$ cat config.mk
export PLATFORM = asap7
export DESIGN_NAME = vga_output_stage_flat
export DESIGN_NICKNAME = d
export VERILOG_FILES = /design/src/rtl/vga_output_stage_if.sv /design/src/rtl/vga_output_stage.sv /design/src/flat_wrapper.sv
export SDC_FILE = /design/constraint.sdc
export NUM_CORES = 1
export LEC_CHECK = 0
export ABC_CLOCK_PERIOD_IN_PS = 770
export BUFFER_PORTS_ARGS = -buffer_cell BUFx4_ASAP7_75t_R
export CELL_PAD_IN_SITES_DETAIL_PLACEMENT = 1
export CELL_PAD_IN_SITES_GLOBAL_PLACEMENT = 1
export CORE_UTILIZATION = 41
export CORNER = WC
export DETAILED_ROUTE_END_ITERATION = 6
export PLACE_DENSITY = 0.86
export SLEW_MARGIN = 20
export SYNTH_ARGS = -nofsm -noshare
export SYNTH_HDL_FRONTEND = slang
export SYNTH_SLANG_ARGS = --single-unit
$ cat constraint.sdc
# times in ps, capacitances in fF
create_clock -name clk -period 770 [get_ports clk]
set_clock_uncertainty 15 [all_clocks]
set_input_delay 77 -clock clk [delete_from_list [all_inputs] [get_ports clk]]
set_output_delay 77 -clock clk [all_outputs]
set_load 0.5 [all_outputs]
$ cat src/rtl/vga_output_stage_if.sv
// VGA DAC-side bundle: active-low syncs, blanking and 4-bit colour channels.
// The stage drives it through master; monitors and DAC models observe it through slave.
interface vga_output_stage_if;
   logic       hSyncN;
   logic       vSyncN;
   logic       blankN;
   logic [3:0] vgaR;
   logic [3:0] vgaG;
   logic [3:0] vgaB;

   modport master (output hSyncN, vSyncN, blankN, vgaR, vgaG, vgaB);
   modport slave  (input  hSyncN, vSyncN, blankN, vgaR, vgaG, vgaB);
endinterface

$ cat src/rtl/vga_output_stage.sv
// VGA timing generator and RGB332 -> 4:4:4 output stage with sync/colour alignment.
// Optional colour-bar source is enabled by defining VGA_TEST_PATTERN_EN.
module vga_output_stage #(
   parameter int H_ACTIVE   = 640,
   parameter int H_FP       = 16,
   parameter int H_SYNC     = 96,
   parameter int H_BP       = 48,
   parameter int V_ACTIVE   = 480,
   parameter int V_FP       = 10,
   parameter int V_SYNC     = 2,
   parameter int V_BP       = 33,
   parameter int PIPE_DELAY = 1
) (
   input  logic               clk,
   input  logic               resetN,
   input  logic [7:0]         RGBIn,
   input  logic               testMode,
   output logic [10:0]        pixelX,
   output logic [10:0]        pixelY,
   output logic               startOfFrame,
   vga_output_stage_if.master vga
);

   localparam int HT = H_ACTIVE + H_FP + H_SYNC + H_BP;
   localparam int VT = V_ACTIVE + V_FP + V_SYNC + V_BP;

   localparam logic [10:0] H_LAST   = 11'(HT - 1);
   localparam logic [10:0] V_LAST   = 11'(VT - 1);
   localparam logic [10:0] H_VIS    = 11'(H_ACTIVE);
   localparam logic [10:0] V_VIS    = 11'(V_ACTIVE);
   localparam logic [10:0] HS_START = 11'(H_ACTIVE + H_FP);
   localparam logic [10:0] HS_END   = 11'(H_ACTIVE + H_FP + H_SYNC - 1);
   localparam logic [10:0] VS_START = 11'(V_ACTIVE + V_FP);
   localparam logic [10:0] VS_END   = 11'(V_ACTIVE + V_FP + V_SYNC - 1);

   function automatic logic [3:0] expand3(input logic [2:0] c);
      return {c, c[2]};
   endfunction

   function automatic logic [3:0] expand2(input logic [1:0] c);
      return {c, c};
   endfunction

   logic [10:0] h_cnt;
   logic [10:0] v_cnt;
   logic        sof;
   logic        h_end;
   logic        v_end;

   assign h_end = (h_cnt == H_LAST);
   assign v_end = (v_cnt == V_LAST);

   // Stage p0: raster counters. startOfFrame is registered from the wrap
   // condition so the origin held during reset never produces a pulse.
   always_ff @(posedge clk or negedge resetN) begin
      if (!resetN) begin
         h_cnt <= '0;
         v_cnt <= '0;
         sof   <= 1'b0;
      end else begin
         sof <= h_end && v_end;
         if (h_end) begin
            h_cnt <= '0;
            v_cnt <= v_end ? 11'd0 : v_cnt + 11'd1;
         end else begin
            h_cnt <= h_cnt + 11'd1;
         end
      end
   end

   assign pixelX       = h_cnt;
   assign pixelY       = v_cnt;
   assign startOfFrame = sof;

   logic hs_raw;
   logic vs_raw;
   logic act_raw;

   assign hs_raw  = (h_cnt >= HS_START) && (h_cnt <= HS_END);
   assign vs_raw  = (v_cnt >= VS_START) && (v_cnt <= VS_END);
   assign act_raw = (h_cnt < H_VIS) && (v_cnt < V_VIS);

   logic [PIPE_DELAY-1:0] hs_p;
   logic [PIPE_DELAY-1:0] vs_p;
   logic [PIPE_DELAY-1:0] vld_p;

   // Stages p1..pN: timing flags wait for the pixel source to return RGBIn.
   always_ff @(posedge clk or negedge resetN) begin
      if (!resetN) begin
         hs_p  <= '0;
         vs_p  <= '0;
         vld_p <= '0;
      end else begin
         hs_p[0]  <= hs_raw;
         vs_p[0]  <= vs_raw;
         vld_p[0] <= act_raw;
         for (int i = 1; i < PIPE_DELAY; i++) begin
            hs_p[i]  <= hs_p[i-1];
            vs_p[i]  <= vs_p[i-1];
            vld_p[i] <= vld_p[i-1];
         end
      end
   end

   logic [7:0] colour_src;

`ifdef VGA_TEST_PATTERN_EN
   localparam logic [10:0] BAR_W = 11'(H_ACTIVE / 8);

   function automatic logic [7:0] bar_colour(input logic [10:0] x);
      logic [2:0] k;
      k = 3'(x / BAR_W);
      return {{3{k[2]}}, {3{k[1]}}, {2{k[0]}}};
   endfunction

   logic [10:0] x_p [PIPE_DELAY];

   always_ff @(posedge clk) begin
      x_p[0] <= h_cnt;
      for (int i = 1; i < PIPE_DELAY; i++) begin
         x_p[i] <= x_p[i-1];
      end
   end

   always_comb begin
      colour_src = RGBIn;
      if (testMode) begin
         colour_src = bar_colour(x_p[PIPE_DELAY-1]);
      end
   end
`else
   logic unused_test_mode;

   assign unused_test_mode = testMode;
   assign colour_src       = RGBIn;
`endif

   // Output stage: syncs, blanking and colour leave together.
   always_ff @(posedge clk or negedge resetN) begin
      if (!resetN) begin
         vga.hSyncN <= 1'b1;
         vga.vSyncN <= 1'b1;
         vga.blankN <= 1'b0;
         vga.vgaR   <= 4'h0;
         vga.vgaG   <= 4'h0;
         vga.vgaB   <= 4'h0;
      end else begin
         vga.hSyncN <= ~hs_p[PIPE_DELAY-1];
         vga.vSyncN <= ~vs_p[PIPE_DELAY-1];
         vga.blankN <= vld_p[PIPE_DELAY-1];
         if (vld_p[PIPE_DELAY-1]) begin
            vga.vgaR <= expand3(colour_src[7:5]);
            vga.vgaG <= expand3(colour_src[4:2]);
            vga.vgaB <= expand2(colour_src[1:0]);
         end else begin
            vga.vgaR <= 4'h0;
            vga.vgaG <= 4'h0;
            vga.vgaB <= 4'h0;
         end
      end
   end

endmodule

$ cat src/flat_wrapper.sv
// flat-port wrapper written by rule: the top's interface ports become plain ports
module vga_output_stage_flat 
#(
   parameter int H_ACTIVE   = 640,
   parameter int H_FP       = 16,
   parameter int H_SYNC     = 96,
   parameter int H_BP       = 48,
   parameter int V_ACTIVE   = 480,
   parameter int V_FP       = 10,
   parameter int V_SYNC     = 2,
   parameter int V_BP       = 33,
   parameter int PIPE_DELAY = 1
)
  (clk, resetN, RGBIn, testMode, pixelX, pixelY, startOfFrame, vga_hSyncN, vga_vSyncN, vga_blankN, vga_vgaR, vga_vgaG, vga_vgaB);
  vga_output_stage_if vga_i ();
  input  logic clk;
  input  logic resetN;
  input  logic [7:0] RGBIn;
  input  logic testMode;
  output logic [10:0] pixelX;
  output logic [10:0] pixelY;
  output logic startOfFrame;
  output wire logic [$bits(vga_i.hSyncN)-1:0] vga_hSyncN;
  output wire logic [$bits(vga_i.vSyncN)-1:0] vga_vSyncN;
  output wire logic [$bits(vga_i.blankN)-1:0] vga_blankN;
  output wire logic [$bits(vga_i.vgaR)-1:0] vga_vgaR;
  output wire logic [$bits(vga_i.vgaG)-1:0] vga_vgaG;
  output wire logic [$bits(vga_i.vgaB)-1:0] vga_vgaB;
  assign vga_hSyncN = vga_i.hSyncN;
  assign vga_vSyncN = vga_i.vSyncN;
  assign vga_blankN = vga_i.blankN;
  assign vga_vgaR = vga_i.vgaR;
  assign vga_vgaG = vga_i.vgaG;
  assign vga_vgaB = vga_i.vgaB;
  vga_output_stage #(.H_ACTIVE(H_ACTIVE), .H_FP(H_FP), .H_SYNC(H_SYNC), .H_BP(H_BP), .V_ACTIVE(V_ACTIVE), .V_FP(V_FP), .V_SYNC(V_SYNC), .V_BP(V_BP), .PIPE_DELAY(PIPE_DELAY)) u_core (.clk(clk), .resetN(resetN), .RGBIn(RGBIn), .testMode(testMode), .pixelX(pixelX), .pixelY(pixelY), .startOfFrame(startOfFrame), .vga(vga_i));
endmodule
# == Word level (Yosys, flattened, before mapping) ==
# Cells that the tools add are included.
# word_totals
ff_bits,41
# op_classes
bitwise,2
mux,5
reduce_logical,4
eq_ne,2
order_cmp,6
n_addsub,2
# op_table
operator,n
$add A11 B1 Y11 const B,2
$eq A11 B10 Y1 const B,2
$mux W11,2
$mux W4,3
$ge A11 B10 Y1 const B,1
$ge A11 B9 Y1 const B,1
$le A11 B10 Y1 const B,1
$le A11 B9 Y1 const B,1
$lt A11 B10 Y1 const B,1
$lt A11 B9 Y1 const B,1
$logic_and A1 B1 Y1,4
$not A1 Y1,2

# == Logic depth before layout (Yosys ltp) ==
# Gate-level depths: netlist (run 1).
# logic_depth
word_depth,2
ltp_mapped,5

# == Least setup slack after synthesis (run 1) ==
# No wires, ideal clock.
# synth_path
path_kind,register to register
from,"register u_core.h_cnt[0], in the netlist u_core.pixelX[0]"
to,"register u_core.h_cnt[9], in the netlist u_core.pixelX[9]"
period_less_slack_ps,431.1
arrival_time_ps,405.5
path_stages_with_launch,6
slack_ps,338.9
setup_time_ps,10.6
cell_sequence,DFFASRHQNx1 OR5x1 OR5x1 OR2x2 OA211x2 BUFx6f
# synth_between
elab_chain_cells,2
# synth_lines
element,line,text
"start, declared",vga_output_stage.sv:44,logic [10:0] h_cnt;
"start signal, assigned",vga_output_stage.sv:66,h_cnt <= h_cnt + 11'd1;
$add A11 B1 Y11 or $eq A11 B10 Y1 (tied branches),"vga_output_stage.sv:66, vga_output_stage.sv:50",
$mux W11 *,vga_output_stage.sv:62,if (h_end) begin
# Mark *: on every way between the ends. The rest lies on a longest branch, timed or not.
# A chain may end at the register's enable or synchronous reset.

# == Worst setup path after layout (run 1) ==
# layout_path
from,"register u_core.h_cnt[0], in the netlist u_core.pixelX[0]"
to,"register u_core.h_cnt[10], in the netlist u_core.pixelX[10]"
# Same word-level chain as after synthesis.

==> metrics.cfg, run 1 <==
[clock_tree]
h-tree-depth = 2
insertion_delay_ps = 79
cts_tree = done
ctsRootBufferMaster = BUFx2
cts_sinks = 37
clk_pin_slew_ps = 55
cts_setup_buffers = 0
clk_path_buf_depth = 2
numCtsBuffers = 5

[placement]
gp_congestion = 0.490
dp_hpwl_um = 373
port_buffers = 47

[detailed_routing]
vias = 1699
wl_m2_um = 189
ant_nets = 0
finalWirelength_um = 483
drcViolationCount = 0
highest_layer = M5
initialDrtViolationCount = 42
drtPass1Iterations = 3
wl_m3_um = 238
avgRoutedWirePerCell_um = 1.60
vias_per_cell = 5.63
dr_wl_m4_um = 41

[timing]
hold_slack_ps = 15.1
slew_violations = 0
fin_crit_ps = 490
fin_crit_sh = 0.636
timing_hold_violations_final = 0
worst_slew_pin_slew_ps = 162
maxSlewHeadroom = 0.493
fmax_ghz = 2.04
rsz0062_at_grt = false
setup_tns_ps = 0
setup_viol = 0

[pwr]
irDropWorstVdd_v = 0.000591
finalPower_uw = 64.0
power_density_nw_per_um2 = 1930
p_leak_nw = 392

[setup_path]
path_buf_inv = 0
r2r_start = u_core.pixelX[0]
path_cells = OR5x1 -> OR5x1 -> OR2x2 -> XNOR2x2
arrival_ps = 527
crit_path_end_kind = flip-flop
crit_path_max_fanout = 12
max_stage_delay_ps = 131
crit_path_top_delay_cell = OR5x1
critical_path.top_delay_family = simple AND/OR/NAND/NOR gates
r2r_slack_ps = 280
cp_common_cell = OR5x1
r2r-end = u_core.pixelX[10]
critPathRequiredTime_ps = 807
start_kind = flip-flop
crit_path_start = u_core.pixelX[0]
path_class = flip-flop to flip-flop
reg2reg_depth = 4

[die]
die_w_um = 9.81
fp.dieArea_um2 = 96.3
io_pins = 49
fp.dieH_um = 9.81
core-area_um2 = 58.8
start_util = 0.426
rows = 28

[min_path]
hold_path_class = input port to flip-flop
whs_endpoint = u_core.vga.vgaR[0]
worst_hold_path.num_cells = 2
hold_start = RGBIn[7]

[synth]
synth_seq_cells = 37
ys_top_cells_by_count = DFFASRHQNx1, INVx1, AND2x2, XNOR2x2
yosys_warnings = 1
ys_types = 24
synth_area_leaders = DFFASRHQNx1, INVx1, XNOR2x2
ys_seq_area_frac = 0.561
async_flop_share = 1.00
yosys_most_used_dff = DFFASRHQNx1
synthCells = 163
avgSynthCellArea_um2 = 0.153
netlist_area_um2 = 25.0
yosys.area.top_type = DFFASRHQNx1
synth_top_area_frac = 0.561

[flow_run]
cap_violations = 0

[outcome]
status = completed

[global_route]
grt_max_degree = 38
grtUsageTotal = 0.0642
grt_pass1_vias = 1655
grt_pass1_wl_um = 791
grt_overflow = 0

[finish]
filler_cell_count = 416
antenna_cells = 0
multi_input_area_um2 = 8.60
drive_gt1_frac = 0.341
regArea_um2 = 14.0
nNetsFinal = 256
syn_to_final_growth_pct = 32.8

==> worst reg2reg max path, stage delays in order (launching register included) <==
cell and delay, ps:
DFFASRHQNx1 128, OR5x1 131, OR5x1 98, OR2x2 46, XNOR2x2 44
==> where the power goes <==
| part | switching, mW | internal [mW] |
|---|---|---|
| combinational | 0.00249 | 0.00245 |
| sequential | 0.000132 | 0.0295 |
| clock | 0.0144 | 0.0147 |
| total | 0.0171 | 0.0466 |
==> per-stage QoR <==
stage          setup slack [ps]  instance area (µm²)  instances   util
5_1_grt                     271                 33.2        302  0.565
4_1_cts                     284                 33.2        302  0.565
3_3_place_gp                297                 32.3        293  0.549
6_report                    280                 33.2        302  0.565
2_1_floorplan               339                 26.6        199      -
3_5_place_dp                295                 32.3        293  0.549
==> kinds of logic after synthesis <==
| family | after synthesis | synth area share |
|---|---|---|
| compound gates | 12 | 0.0542 |
| xor+xnor | 12 | 0.0775 |
| buf+inv | 46 | 0.0938 |
| flops | 37 | 0.561 |
| other cells | 1 | 0.00175 |
| simple gates | 55 | 0.212 |
==> worst max path at each step <==
stage | end | slack, ps | depth (start not counted)
after global placement | u_core.pixelX[10] | 297 | 4
after global routing | u_core.pixelX[10] | 271 | 4
after detailed placement | u_core.pixelX[10] | 295 | 4
after floorplan | u_core.pixelX[9] | 339 | 5
after CTS | u_core.pixelX[10] | 284 | 4
final | u_core.pixelX[10] | 280 | 4
==> area by class of cell <==
cell class                      count  share of cell area
Clock buffer                        8              0.0255
Inverter                           37              0.0487
Multi-Input combinational cell     79               0.259
Sequential cell                    37               0.422
Tap cell                           56              0.0492
Tie cell                           37              0.0487
Timing Repair Buffer               48               0.147
==> per-layer routing <==
layer  vias up  GRT usage
M7           -          0
M6           0          0
M5           0     0.0192
M4          19     0.0276
M3          85      0.134
M2         951      0.132
M1         644          -
==> registers in the layout, summed over array words and instances, names as in the netlist, 2 cells and up <==
name	flops
u_core.pixelX	11
u_core.pixelY	11
u_core.vga.vgaG	3
u_core.vga.vgaR	3
u_core.vga.vgaB	2
==> cells in the final DEF, fill, tap and decap left out <==
cell type and n:
NAND2x1 4, AO31x2 1, NOR2x1 4, NAND3x1 1
INVx1 37, OR5x1 7, AND5x1 3, AND3x1 6
BUFx4 47, AO21x1 5, OA211x2 2, BUFx10 2
TIEHIx1 37, DFFASRHQNx1 37, XOR2x2 1, OR3x1 8
OAI21x1 3, XNOR2x1 1, BUFx2 7, AND4x1 4
OA21x2 1, XNOR2x2 10, AND2x2 11, OR4x1 5
OR2x2 2
==> repair_timing <==
| item | 4_1_cts | 5_1_grt |
|---|---|---|
| endpoints found under the hold margin | 14 | 0 |
| gates resized for setup | 0 | 0 |
| hold buffers | 1 | 0 |
No activity file was read; power rests on OpenSTA's default activity.
==> run 2, diff against run 1 <==
- ABC_CLOCK_PERIOD_IN_PS: 770 -> 500
- clock period: 770 -> 500 ps (I/O delays scaled with it)
==> run 2 against run 1 <==
Effect of this change:
- global-route usage grew 0.53 points
- wire length grew 6.4%
- clock power grew 23%
- worst setup slack lost 210 ps
- sequential power grew 54%
- combinational power grew 75%
- final cell count grew 5.3%
- via count grew 4.2%
- hold slack gained 1.7 ps
- first-iteration DRC count shrank 40%
- sequential share of layout area shrank 1.2 points
- die area is the same
==> metrics.cfg, run 2 (synthesis results as in run 1) <==
[finish]
drive_gt1_frac = 0.382
mostFrequentLayoutCell = BUFx4
most-common-layout-cells = BUFx4, INVx1, DFFASRHQNx1, TIEHIx1, BUFx2
stdcell_area_um2 = 34.2
syn_to_final_growth_pct = 36.8
antenna_cells = 0
final_cells = 318
nNetsFinal = 273

[placement]
gp_congestion = 0.489
port_buffers = 47
dp_hpwl_um = 381
place_ws_ps = 75.5
dp_cells = 299
placedInstanceArea_um2 = 32.7

[clock_tree]
h-tree-depth = 2
numCtsBuffers = 5
insertion_delay_ps = 78
cts_tree = done
cts_sinks = 37
ctsRootBufferMaster = BUFx2
clk_pin_slew_ps = 49
clk_path_buf_depth = 2

[timing]
setup_tns_ps = 0
fin_crit_ps = 431
fmax_ghz = 2.32
fin_crit_sh = 0.862
hold_slack_ps = 16.8
setup_ws_ps = 69.1
slew_violations = 0
rsz0062_at_grt = false
maxSlewHeadroom = 0.335
setup_viol = 0
timing_hold_violations_final = 0
worst_slew_pin_slew_ps = 213

[setup_path]
crit_path_end_kind = flip-flop
critPathRequiredTime_ps = 537
path_class = flip-flop to flip-flop
arrival_ps = 468
r2r_slack_ps = 69
crit_path_max_fanout = 11
start_kind = flip-flop
crit_path_start = u_core.pixelX[4]
r2r_start = u_core.pixelX[4]

[global_route]
m3_usage = 0.148
grt_pass1_wl_um = 843
grt_max_degree = 33
use_m2 = 0.137
grt_overflow = 0
grt_util_m4 = 0.0276
grt_pass1_vias = 1789
grtUsageTotal = 0.0695
busiest_layer = M3

[min_path]
hold_path_class = input port to flip-flop
hold_start = RGBIn[5]

[pwr]
pwr-share-clk = 0.394
p_sw_uw = 25.4
p_sw_frac = 0.281
power_density_nw_per_um2 = 2650
pwr-share-comb = 0.102
p_leak_nw = 408
p_int_uw = 64.8
irDropWorstVdd_v = 0.000626
p_seq_frac = 0.504

[detailed_routing]
vias = 1770
finalWirelength_um = 514
drcViolationCount = 0
avgRoutedWirePerCell_um = 1.62
ant_nets = 0
drtPass1Iterations = 4
initialDrtViolationCount = 25
vias_per_cell = 5.57

[die]
fp.dieArea_um2 = 96.3
fp.dieH_um = 9.81
die_w_um = 9.81
start_util = 0.426
core-area_um2 = 58.8
rows = 28
io_pins = 49

[outcome]
status = completed

[flow_run]
cap_violations = 0

## run 2: cell type report
class                      count  area, µm²
timing repair buffer          65       6.11
sequential                    37       14.0
clock buffer                   7      0.612
fill                         442       24.6
tie                           37       1.62
multi-input combinational     79       8.60
tap                           56       1.63
inverter                      37       1.62
## run 2: timing repair
action	in CTS	in global routing
hold endpoints to repair	45	0
setup buffers	0	0
resized for setup	0	0
hold buffers	12	0
## run 2: worst max-delay path: stages, from the launching register on
cell,delay (ps)
DFFASRHQNx1,128
OR5x1,80
BUFx2,55
OR5x1,78
XNOR2x2,48
## run 2: layer usage
layer  wire length [µm]  share of wire  vias to the layer above
M7                    0              0                        -
M5                   18          0.035                        0
M3                  261           0.51                       99
M6                    0              0                        0
M1                    -              -                      677
M2                  187           0.36                      977
M4                   46          0.089                       17
## run 2: final timing paths
check / to / depth (start not counted)
max: u_core.pixelY[10] / 4
min: u_core.vga.vgaR[1] / 3
max reg2reg: u_core.pixelY[10] / 4
min reg2reg: u_core.vga.hSyncN / 0
max in group asynchronous: u_core.pixelX[1] / 5
min in group asynchronous: u_core.vga.hSyncN / 4
## run 2: power by group through the flow
| stage | clock [mW] | combinational, mW | sequential, mW |
|---|---|---|---|
| 2_1_floorplan | 0 | 0.00325 | 0.0471 |
| 3_3_place_gp | 0 | 0.00769 | 0.0471 |
| 3_5_place_dp | 0 | 0.00783 | 0.0472 |
| 4_1_cts | 0.0361 | 0.00919 | 0.0457 |
| 5_1_grt | 0.0383 | 0.00985 | 0.0457 |
| 6_report | 0.0357 | 0.00921 | 0.0457 |
## run 2: through the flow
| stage | total power [mW] | util |
|---|---|---|
| 6_report | 0.0906 | 0.582 |
| 5_1_grt | 0.0938 | 0.582 |
| 4_1_cts | 0.0910 | 0.582 |
| 3_5_place_dp | 0.0550 | 0.557 |
| 3_3_place_gp | 0.0548 | 0.557 |
| 2_1_floorplan | 0.0504 | - |
==> run 3, diff against run 2 <==
==> constraint.sdc (replaced) <==
# times in ps, capacitances in fF
create_clock -name clk -period 500 [get_ports clk]
set_clock_uncertainty 15 [all_clocks]
set_input_delay 75 -clock clk [delete_from_list [all_inputs] [get_ports clk]]
set_output_delay 75 -clock clk [all_outputs]
set_load 0.5 [all_outputs]
==> run 3 against run 2 <==
Effect of this change:
- wire length down 4.3%
- total power up 11%
- non-clock buffer count down 11
- hold slack worse by 4.9 ps
- first-iteration DRC count down 44%
- critical path type unchanged
==> metrics.cfg, run 3 (synthesis results as in run 1) <==
[timing]
rsz0062_at_grt = false
slew_violations = 0
maxSlewHeadroom = 0.471
fin_crit_ps = 436
timing_hold_violations_final = 0
worst_slew_pin_slew_ps = 169
setup_tns_ps = 0
setup_viol = 0
fin_crit_sh = 0.871
fmax_ghz = 2.30
setup_ws_ps = 64.3

[clock_tree]
ctsRootBufferMaster = BUFx2
clk_pin_slew_ps = 53
numCtsBuffers = 5
insertion_delay_ps = 79
cts_tree = done
clk_path_buf_depth = 2
cts_setup_buffers = 0
cts_sinks = 37
h-tree-depth = 2

[min_path]
hold_path_class = input port to flip-flop

[finish]
final_core_util = 0.574
mostFrequentLayoutCell = BUFx4
most-common-layout-cells = BUFx4, INVx1, DFFASRHQNx1, TIEHIx1, BUFx2
nNetsFinal = 262
filler_cell_count = 427
drive_gt1_frac = 0.357
syn_to_final_growth_pct = 34.8
final_cells = 308
antenna_cells = 0

[setup_path]
start_kind = flip-flop
cp_common_cell = OR5x1
path_class = flip-flop to flip-flop
r2r_slack_ps = 64
critical_path.top_delay_family = simple AND/OR/NAND/NOR gates
critPathRequiredTime_ps = 537
path_cells = OR5x1 -> BUFx2 -> OR5x1 -> XNOR2x2
arrival_ps = 472
max_stage_delay_ps = 130
crit_path_top_delay_cell = DFFASRHQNx1
path_buf_inv = 1
crit_path_max_fanout = 11
crit_path_end_kind = flip-flop

[die]
fp.dieH_um = 9.81
rows = 28
die_w_um = 9.81
fp.dieArea_um2 = 96.3
start_util = 0.426
io_pins = 49
core-area_um2 = 58.8

[detailed_routing]
avgRoutedWirePerCell_um = 1.60
vias_per_cell = 5.67
drcViolationCount = 0
vias = 1746
initialDrtViolationCount = 14
drtPass1Iterations = 2
finalWirelength_um = 492
ant_nets = 0

[placement]
dp_cells = 299
dp_hpwl_um = 378
place_ws_ps = 72.0
port_buffers = 47
gp_congestion = 0.489

[global_route]
grt_pass1_vias = 1731
grt_max_degree = 38
grt_overflow = 0
grt_pass1_wl_um = 819
grtUsageTotal = 0.0673

[pwr]
p_leak_nw = 405
finalPower_uw = 100
irDropWorstVdd_v = 0.000992
power_density_nw_per_um2 = 2980

[flow_run]
cap_violations = 0

[outcome]
status = completed

[run 3: changes by cell type in the layout (fill, tap and decap cells not counted), sizes merged]
cell,before,now
BUF,72,62
[run 3: through the flow]
| stage | cell area [µm²] | hold WS, ps |
|---|---|---|
| finish | 33.7 | 11.9 |
| global route | 33.7 | 2.77 |
| CTS | 33.7 | 10.1 |
| detailed placement | 32.7 | 47.7 |
| global placement | 32.7 | 47.4 |
| floorplan | 26.6 | 17.2 |
[run 3: cell type report]
cell class,count,area (µm²),area share
repair buffers,54,5.31,0.157
multi-input cells,79,8.60,0.255
clock buffers,8,0.919,0.0272
tie cells,37,1.62,0.0480
flip-flops and latches,37,14.0,0.416
inverters,37,1.62,0.0480
well taps,56,1.63,0.0484
[run 3: final timing paths]
check	endpoint	startpoint	cells after the start
max reg2reg	u_core.pixelY[10]	u_core.pixelX[4]	4
min reg2reg	u_core.vga.hSyncN	u_core.hs_p	0
min in group asynchronous	u_core.pixelX[8]	resetN	2
max in group asynchronous	u_core.vga.hSyncN	resetN	2
min	u_core.vga.vgaR[2]	RGBIn[6]	2
max	u_core.pixelY[10]	u_core.pixelX[4]	4
[run 3: timing repair]
item / in CTS / in global routing
hold buffers: 1 / 0
hold endpoints to repair: 27 / 0
gates resized for setup: 0 / 0
[run 3: per-layer routing]
metal / up-vias / wire, µm / global-route usage
M1: 656 / - / -
M2: 972 / 184 / 0.137
M3: 101 / 246 / 0.139
M4: 17 / 47 / 0.0331
M5: 0 / 13 / 0.0188
M6: 0 / 0 / 0
M7: - / 0 / 0
[run 3: report_power, final]
part	total [mW]	switching (mW)	internal [mW]
logic	0.00791	0.00383	0.00378
registers	0.0457	0.000211	0.0454
clock network	0.0468	0.0218	0.0250
total	0.100	0.0258	0.0742
